==> config.mk <==
export PLATFORM = asap7
export DESIGN_NAME = imem_loader
export DESIGN_NICKNAME = d
export VERILOG_FILES = /design/src/rtl/imem_loader.sv
export SDC_FILE = /design/constraint.sdc
export NUM_CORES = 1
export LEC_CHECK = 0
export BUFFER_PORTS_ARGS = -buffer_cell BUFx2_ASAP7_75t_R
export CAP_MARGIN = 20
export CORE_ASPECT_RATIO = 1.2
export CORE_UTILIZATION = 50
export CORNER = WC
export DETAILED_ROUTE_END_ITERATION = 16
export PLACE_DENSITY = 0.81
export SLEW_MARGIN = 20
export SYNTH_ARGS = -nofsm -noshare
export SYNTH_HDL_FRONTEND = slang
export SYNTH_SLANG_ARGS = --single-unit
export TNS_END_PERCENT = 20
==> constraint.sdc <==
# times in ps, capacitances in fF
create_clock -name clk -period 730 [get_ports clk]
set_input_delay 73 -clock clk [delete_from_list [all_inputs] [get_ports clk]]
set_output_delay 73 -clock clk [all_outputs]
set_load 1 [all_outputs]
==> src/rtl/imem_loader.sv <==
`default_nettype none
// ============================================================================
// Module   : imem_loader
// Purpose  : Receives a program as a valid/ready byte stream and writes it into
//            the instruction memory, one IW-bit word per write strobe. Bytes
//            are packed MSB-first. A short final word is zero-filled. The CPU
//            is held in reset until a load completes cleanly.
// Ports    : clk, rst (async, active-high)
//            start                     - begin a load (honoured in IDLE/DONE)
//            in_valid/in_ready/in_data/in_last - program byte stream
//            mem_we/mem_addr/mem_wdata - imem write port
//            cpu_hold                  - keep CPU in reset while high
//            busy/done/err             - load status
//            word_count/checksum       - words written, mod-256 byte sum
// Revision : 1.0 - initial release
// ============================================================================
module imem_loader #(
   parameter int IW = 16,
   parameter int AW = 8
) (
   input  logic          clk,
   input  logic          rst,
   input  logic          start,
   input  logic          in_valid,
   output logic          in_ready,
   input  logic [7:0]    in_data,
   input  logic          in_last,
   output logic          mem_we,
   output logic [AW-1:0] mem_addr,
   output logic [IW-1:0] mem_wdata,
   output logic          cpu_hold,
   output logic          busy,
   output logic          done,
   output logic          err,
   output logic [AW:0]   word_count,
   output logic [7:0]    checksum
);

   localparam int BPW  = IW / 8;
   localparam int IDXW = (BPW > 1) ? $clog2(BPW) : 1;
   localparam logic [IDXW-1:0] C_LAST_IDX = IDXW'(BPW - 1);
   localparam logic [AW-1:0]   C_MAX_ADDR = '1;

   typedef enum logic [1:0] {
      S_IDLE  = 2'd0,
      S_LOAD  = 2'd1,
      S_WRITE = 2'd2,
      S_DONE  = 2'd3
   } state_t;

   state_t          r_state;
   state_t          w_next;
   logic [IW-1:0]   r_word;
   logic [IDXW-1:0] r_byte_idx;
   logic            r_last;       // word being written carried in_last
   logic [AW:0]     r_word_count;
   logic [7:0]      r_checksum;
   logic            r_err;

   logic w_accept;
   logic w_word_end;
   logic w_restart;
   logic w_at_max;

   assign w_accept   = (r_state == S_LOAD) && in_valid;
   assign w_word_end = w_accept && (in_last || (r_byte_idx == C_LAST_IDX));
   assign w_restart  = ((r_state == S_IDLE) || (r_state == S_DONE)) && start;
   assign w_at_max   = (r_word_count[AW-1:0] == C_MAX_ADDR);

   // State register
   always_ff @(posedge clk or posedge rst) begin
      if (rst) begin
         r_state <= S_IDLE;
      end else begin
         r_state <= w_next;
      end
   end

   // Next-state logic
   always_comb begin
      w_next = r_state;
      case (r_state)
         S_IDLE:  if (start) w_next = S_LOAD;
         S_LOAD:  if (w_word_end) w_next = S_WRITE;
         S_WRITE: begin
            if (r_last || w_at_max) w_next = S_DONE;
            else                    w_next = S_LOAD;
         end
         S_DONE:  if (start) w_next = S_LOAD;
         default: w_next = S_IDLE;
      endcase
   end

   // Datapath: word assembly, counters and status
   always_ff @(posedge clk or posedge rst) begin
      if (rst) begin
         r_word       <= '0;
         r_byte_idx   <= '0;
         r_last       <= 1'b0;
         r_word_count <= '0;
         r_checksum   <= '0;
         r_err        <= 1'b0;
      end else if (w_restart) begin
         r_word       <= '0;
         r_byte_idx   <= '0;
         r_last       <= 1'b0;
         r_word_count <= '0;
         r_checksum   <= '0;
         r_err        <= 1'b0;
      end else if (w_accept) begin
         r_checksum <= r_checksum + in_data;
         for (int b = 0; b < BPW; b++) begin
            if (r_byte_idx == IDXW'(b)) r_word[IW-1-8*b -: 8] <= in_data;
         end
         if (w_word_end) begin
            r_byte_idx <= '0;
            r_last     <= in_last;
            // Last byte landed before the word filled: short final word
            if (in_last && (r_byte_idx != C_LAST_IDX)) r_err <= 1'b1;
         end else begin
            r_byte_idx <= r_byte_idx + IDXW'(1);
         end
      end else if (r_state == S_WRITE) begin
         r_word_count <= r_word_count + 1'b1;
         // Clear so that a following short word has zero low bytes
         r_word       <= '0;
         r_last       <= 1'b0;
         // Memory full while the stream still has more to send
         if (!r_last && w_at_max) r_err <= 1'b1;
      end
   end

   assign in_ready   = (r_state == S_LOAD);
   assign mem_we     = (r_state == S_WRITE);
   assign mem_addr   = r_word_count[AW-1:0];
   assign mem_wdata  = r_word;
   assign busy       = (r_state == S_LOAD) || (r_state == S_WRITE);
   assign done       = (r_state == S_DONE);
   assign err        = r_err;
   assign cpu_hold   = !((r_state == S_DONE) && !r_err);
   assign word_count = r_word_count;
   assign checksum   = r_checksum;

endmodule
`default_nettype wire

### After elaboration in Yosys (flattened, before gate mapping)

Index checks and enable logic that the tools add are counted.

| word-level totals | value |
|---|---|
| output and inout bits | 47 |
| word-level logic and storage cells | 75 |
| register bits after elaboration | 38 |
| input bits | 13 |

| cells by class | value |
|---|---|
| equal/unequal tests | 11 |
| muxes and demuxes | 27 |
| reductions and logical operators | 25 |
| bitwise gates (word level) | 1 |
| add/sub/neg operators | 3 |

Operators with widths:

| cell | count |
|---|---|
| 16-bit 2-to-1 mux | 3 |
| 8-bit 2-to-1 mux | 4 |
| 9-bit 2-to-1 mux | 3 |
| 1-bit 2-to-1 mux | 13 |
| 2-bit AND reduction | 5 |
| 9-bit by 1-bit adder with 9-bit output, second input constant | 1 |
| 8-bit adder | 1 |
| 8-bit equality test, second input constant | 1 |
| 1-bit logical AND | 6 |
| 2-bit 2-to-1 mux | 3 |
| 2-bit by 1-bit inequality test with 1-bit output, second input constant | 3 |
| 3-bit by 1-bit inequality test with 1-bit output, second input constant | 2 |
| 3-bit by 2-bit inequality test with 1-bit output, second input constant | 2 |
| 2-bit case mux with 3 select lines | 1 |
| 3-bit nonzero test | 2 |
| 2-bit equality test, second input constant | 2 |
| 1-bit logical OR | 4 |
| 4-bit AND reduction | 1 |
| 2-bit nonzero test | 2 |
| 1-bit logical NOT | 3 |
| 2-bit by 1-bit equality test with 1-bit output, second input constant | 1 |
| 2-bit logical NOT | 1 |
| 2-bit OR reduction | 1 |
| 1-bit adder, second input constant | 1 |
| 1-bit NOT | 1 |

### Logic depth before layout (Yosys ltp)

Gate-level depths: netlist of run 1.

| depth | value |
|---|---|
| depth in word-level cells | 6 |
| gate-level depth with buffers | 10 |
| gate-level depth less buffers | 10 |

### Least setup slack after synthesis of run 1

No wires, ideal clock.

| timing | value |
|---|---|
| path kind | flip-flop to flip-flop |
| start point | register r_checksum[0], in the netlist checksum[0] |
| end point | register r_checksum[6], in the netlist checksum[6] |
| setup time | 34.8 ps |
| cell stages (with the launch flop) | 11 |
| setup slack | 256.5 ps |
| period minus slack after synthesis | 473.5 ps |
| buffers on the path | 0 |
| data arrival time | 438.7 ps |
| required time | 695.2 ps |
| cells stage by stage | DFFASRHQNx1 INVx1 AND2x2 FAx1 INVx1 MAJx2 AO221x1 NAND2x1 XNOR2x2 OAI21x1 AO21x1 |

| on the way | value |
|---|---|
| longest elaborated chain between the ends | 3 |

Ends and longest elaborated chain:

| item | RTL line | text |
|---|---|---|
| from (decl) | 57 | `logic [7:0] r_checksum;` |
| from (signal assigned) | 111 | `r_checksum <= r_checksum + in_data;` |
| 8-bit adder | 111 |  |
| 8-bit 2-to-1 mux | 110 | `end else if (w_accept) begin` |
| 8-bit 2-to-1 mux | 103 | `end else if (w_restart) begin` |

Every way passes these cells. The select of a mux whose other input is x is not followed.
A chain may end at the register's enable or synchronous reset.

### Final worst setup path of run 1

Same ends and word-level chain as after synthesis.

==> results of run 1 <==
==> area by class of cell <==
| cell class | count | share of cell area, % |
|---|---|---|
| well taps | 64 | 4.84 |
| tie cells | 38 | 4.31 |
| repair buffers | 60 | 11.3 |
| clock inverters | 3 | 0.642 |
| clock buffers | 5 | 0.944 |
| flip-flops and latches | 38 | 37.3 |
| multi-input cells | 125 | 34.8 |
| inverters | 50 | 5.86 |
==> through the flow <==
step | util [%] | power [mW] | setup slack [ps] | area, µm² | hold WS, ps
2_1_floorplan | - | 0.165 | 256 | 34.4 | 84.9
3_3_place_gp | 59.8 | 0.182 | 252 | 38.0 | 97.4
3_5_place_dp | 59.8 | 0.183 | 244 | 38.0 | 98.0
4_1_cts | 60.8 | 0.207 | 235 | 38.6 | 21.2
5_1_grt | 60.8 | 0.215 | 215 | 38.6 | 16.7
6_report | 60.8 | 0.207 | 233 | 38.6 | 21.9
==> critical path: stages (launching register included) <==
cell	delay [ps]
DFFASRHQNx1	107
INVx1	27
AND2x2	39
FAx1	41
INVx1	27
MAJx2	51
AO221x1	47
NAND2x1	22
XNOR2x2	58
OAI21x1	18
AO21x1	34
==> sequential cells by signal, indices dropped and copies added (netlist names) <==
| name | count |
|---|---|
| checksum | 8 |
| err | 1 |
| mem_wdata | 16 |
| r_byte_idx | 1 |
| r_last | 1 |
| r_state | 2 |
| word_count | 9 |
==> cells in the final DEF (no fill, tap or decap) <==
cell type,Yosys,routed
AND2x2,3,3
AND2x4,1,1
AND3x1,13,13
AO21x1,16,16
AO221x1,1,1
AO22x1,1,1
AO32x1,18,18
AOI21x1,3,3
BUFx2,31,65
DFFASRHQNx1,38,38
FAx1,1,1
INVx1,47,46
INVx2,3,3
INVx3,0,3
INVx5,0,1
MAJx2,5,5
NAND2x1,12,12
NOR2x1,5,5
OA211x2,3,3
OA21x2,4,4
OA222x2,1,1
OAI21x1,10,10
OAI22x1,2,2
OR2x2,6,6
OR3x1,8,8
OR4x1,2,2
OR4x2,1,1
TIEHIx1,1,38
XNOR2x1,1,1
XNOR2x2,7,7
XOR2x2,1,1
==> routing by layer <==
| layer | routed length [µm] | GRT usage, % | vias to the layer above | part of all wire [%] |
|---|---|---|---|---|
| M1 | - | - | 895 | - |
| M7 | 0 | 0 | - | 0 |
| M3 | 344 | 16.8 | 160 | 53 |
| M6 | 0 | 0 | 0 | 0 |
| M2 | 207 | 16.0 | 1323 | 32 |
| M5 | 24 | 2.47 | 0 | 3.7 |
| M4 | 76 | 3.18 | 29 | 12 |
==> path summary, 6_finish.rpt <==
check,start,end,slack (ps)
setup / recovery,checksum[0],checksum[6],233
hold / removal,in_data[0],mem_wdata[8],22
setup reg to reg,checksum[0],checksum[6],233
hold reg to reg,err,err,96
max in group asynchronous,rst,checksum[7],655
min in group asynchronous,rst,mem_wdata[8],22
==> kinds of logic (layout without fill, tap and decap cells) <==
group / after synthesis / after routing / synth area share [%]
xor+xnor: 9 / 9 / 4.45
simple gates: 51 / 51 / 14.0
compound gates: 59 / 59 / 19.9
other cells: 1 / 38 / 0.134
buf+inv: 85 / 118 / 15.0
flops: 38 / 38 / 44.0
fa+ha+maj: 6 / 6 / 2.63
==> power breakdown <==
| group | internal [mW] | switching (mW) | total [mW] |
|---|---|---|---|
| Clock | 0.00726 | 0.0176 | 0.0249 |
| Sequential | 0.0596 | 0.0114 | 0.0711 |
| Combinational | 0.0529 | 0.0576 | 0.111 |
| Total | 0.120 | 0.0866 | 0.207 |
==> impl_metrics.yaml, run 1 <==
final_layout:
  syn_to_final_growth_pct: 17.8
  seqCellArea_um2: 14.4
  multi_input_area_um2: 13.4
  diodes: 0
  fillers: 344
  drive_gt1_share_pct: 32.6
  final_cells: 383
  fin_nets: 332
timing:
  setup_tns_ps: 0
  period_share_pct: 68.1
  rsz0062_at_grt: "false"
  skew_ps: 9.74
  post-route-min-period_ps: 497
  fmax_ghz: 2.01
  hold_viol_final: 0
  finalSetupViolations: 0
  max-slew-margin-rel_pct: 45.3
  drv_slew: 0
  worst-slew-pin-transition_ps: 175
global_route:
  grt_pass1_vias: 2243
  grt_pass1_wl_mm: 1.04
  grt_max_degree: 39
  track_usage_pct: 7.91
  overflow: 0
worst_hold_path:
  hold_class: "in2reg"
  hold_depth: 2
clock_tree:
  cts_setup_buffers: 0
  ctsRootBufferMaster: "BUFx2"
  cts.hold.buffers_added: 0
  cts_resized: 0
  cts.clk_slew.worst_paths_ps: 64
  numCtsBuffers: 5
  cts_max_path_buffers: 2
  clk_latency_ps: 83
  clkSinkCount: 38
  ctsHtreeMaxLevel: 2
  cts_tree: "built"
die:
  rows: 32
  die_y_um: 10.9
  dieArea_um2: 102
  initial_core_util_pct: 51.6
  core_um2: 63.5
  io_pins: 60
  die_width_um: 9.39
worst_setup_path:
  cp.required_ps: 787
  arrival_ps: 554
  endpoint_kind: "flip-flop"
  start_kind: "flip-flop"
  rr_worst_depth: 10
  worst-setup-path-type: "reg2reg"
  crit_path_max_fanout: 3
yosys:
  syn-cell-area_um2: 32.8
  synth_top_area_share_pct: 44.0
  yosys_most_used_dff: "DFFASRHQNx1"
  syn_area_per_cell_um2: 0.132
  synth_cell_types: 31
  synthArstFlopShare_pct: 100
  netlist_top_cells_area: "DFFASRHQNx1, BUFx2, AO32x1, INVx1, AO21x1"
  yosys_register_bits: 38
  seq_area_frac_synth_pct: 44.0
  yosys.cell_count.top_type: "INVx1"
  yosys-top-cells-count: "INVx1, DFFASRHQNx1, BUFx2"
  yosys.area.top_type: "DFFASRHQNx1"
  synth_warnings: 1
  synthCells: 249
route:
  routedWlPerCell_um: 1.70
  vias_per_cell: 6.28
  drcViolationCount: 0
  route.antenna.remaining_nets: 0
  vias: 2407
  routed_wl_um: 653
  drtIter0Drc: 52
  first_pass_iters: 3
placement:
  globalplace.congestion: 0.578
  dp_cells: 375
  hpwlAfterDp_um: 500
  port_buffers: 59
run:
  cap_viol_max_count: 0
pwr:
  vdd_drop_max_v: 0.00143
  power_density_nw_per_um2: 5360
  p_leak_nw: 371
status:
  outcome: "completed"
Power figures use the tool's default switching activity.
==> run 2: changes to the inputs <==
clock period = 480 ps   (was 730 ps; I/O delays follow)
==> run 2 against run 1 <==
  * Final area increased by 4.5%
  * Register-to-register slack lost 230 ps
  * Non-clock buffer count increased by 21
  * Fmax up 5.2%
  * Combinational power increased by 68%
  * Critical path type unchanged
==> impl_metrics.yaml, run 2 (synthesis results as in run 1) <==
status:
  outcome: "completed"
final_layout:
  largest_register_ffs: 16
  final_util_pct: 63.6
  diodes: 0
  fillers: 345
  fin_nets: 353
  final_cell_mix: "BUFx2, INVx1, DFFASRHQNx1, TIEHIx1, AO32x1"
  syn_to_final_growth_pct: 23.1
  layout_commonest_cell: "BUFx2"
  final_cells: 404
  drive_gt1_share_pct: 37.1
  design_area_um2: 40.3
global_route:
  grt_max_degree: 39
  overflow: 0
  grt_pass1_wl_mm: 1.07
  track_usage_pct: 8.14
  grt_pass1_vias: 2356
worst_setup_path:
  cp_top_family: "flip-flops"
  r2r-end: "checksum[6]"
  critPathLaunch: "checksum[0]"
  start_kind: "flip-flop"
  reg2reg_setup_slack_ps: 7
  worst-setup-path-type: "reg2reg"
  critPathBufInv: 2
  cp-endpoint: "checksum[6]"
  rr_worst_depth: 10
  worstPathCellList: "INVx1 -> AND2x2 -> FAx1 -> INVx1 -> MAJx2 -> AO221x1 -> NAND2x1 -> XNOR2x2 -> OAI21x1 -> AO21x1"
  critical-path-max-stage-delay_ps: 101
  cp.required_ps: 535
  cp_slowest_cell: "DFFASRHQNx1"
  path_depth: 10
  crit_path_max_fanout: 2
  arrival_ps: 527
  endpoint_kind: "flip-flop"
  rr_startpoint: "checksum[0]"
  crit_top_cell: "INVx1"
clock_tree:
  cts.clk_slew.worst_paths_ps: 60
  numCtsBuffers: 5
  clk_latency_ps: 81
  cts_tree: "built"
  clkSinkCount: 38
  ctsHtreeMaxLevel: 2
  cts_max_path_buffers: 2
  ctsRootBufferMaster: "BUFx2"
placement:
  port_buffers: 59
  globalplace.congestion: 0.581
  dp_cells: 384
  place_area_um2: 38.7
  hpwlAfterDp_um: 495
route:
  drcViolationCount: 0
  vias_per_cell: 6.15
  first_pass_iters: 4
  routedWlPerCell_um: 1.69
  routed_wl_um: 681
  drtIter0Drc: 70
  vias: 2484
  route.antenna.remaining_nets: 0
timing:
  period_share_pct: 98.4
  drv_slew: 0
  post-route-min-period_ps: 473
  hold_viol_final: 0
  max-slew-margin-rel_pct: 46.0
  fmax_ghz: 2.12
  setup_tns_ps: 0
  finalSetupViolations: 0
  skew_ps: 8.04
  rsz0062_at_grt: "true"
  worst-slew-pin-transition_ps: 173
pwr:
  power.total_mw: 0.327
  p_leak_nw: 400
  power_density_nw_per_um2: 8120
  vdd_drop_max_v: 0.00220
worst_hold_path:
  hold_class: "in2reg"
die:
  io_pins: 60
  core_um2: 63.5
  rows: 32
  initial_core_util_pct: 51.6
  die_width_um: 9.39
  die_y_um: 10.9
  dieArea_um2: 102
run:
  cap_viol_max_count: 0
run 2: cell type report:
cell class                 instances  area (µm²)  share of cell area (%)
tie                               38        1.66                    4.12
clock buffer                       5       0.365                   0.904
inverter                          50        2.26                    5.60
timing repair buffer              81        6.05                    15.0
multi-input combinational        125        13.5                    33.4
clock inverter                     3       0.248                   0.615
tap                               64        1.87                    4.63
sequential                        38        14.4                    35.7
run 2: per-layer routing:
| metal | up-vias | routed length, µm | global-route usage (%) | share of wire [%] |
|---|---|---|---|---|
| M4 | 30 | 75 | 3.66 | 11 |
| M1 | 938 | - | - | - |
| M6 | 0 | 0 | 0 | 0 |
| M2 | 1340 | 215 | 15.5 | 32 |
| M7 | - | 0 | 0 | 0 |
| M3 | 176 | 369 | 18.1 | 54 |
| M5 | 0 | 20 | 2.07 | 2.9 |
run 2: worst reg2reg max path, delay by kind of cell (launching register included):
family / cells / stage delay [ps]
flops: 1 / 101
compound gates: 3 / 98
fa+ha+maj: 2 / 88
xor+xnor: 1 / 58
simple gates: 2 / 55
buf+inv: 2 / 46
run 2: report_power, final:
part / internal, mW / switching, mW
clock network: 0.0111 / 0.0266
logic: 0.0894 / 0.0963
registers: 0.0906 / 0.0130
total: 0.191 / 0.136
run 2: worst min path at each step:
stage | from | end | slack (ps) | cells past startpoint
after detailed placement | in_last | r_byte_idx | 95 | 3
final | start | r_state[1] | 9 | 3
after floorplan | in_last | r_state[1] | 60 | 2
after CTS | in_data[4] | mem_wdata[4] | 1 | 2
after global routing | start | r_state[1] | 3 | 3
after global placement | in_last | r_byte_idx | 94 | 3
run 2: metrics by stage:
stage          hold WS, ps  worst slack, ps
2_1_floorplan         59.9             6.46
3_3_place_gp          94.4             16.4
3_5_place_dp          94.8             6.49
4_1_cts               1.32             2.45
5_1_grt               3.44            -6.02
6_report              9.16             7.45
run 2: what timing repair did:
item / CTS / global route
cloned: 0 / 0
setup buffers: 2 / 1
setup endpoints to repair: 1 / 3
resized for setup: 0 / 1
hold buffers: 5 / 4
pin swaps: 2 / 5
endpoints found under the hold margin: 5 / 17
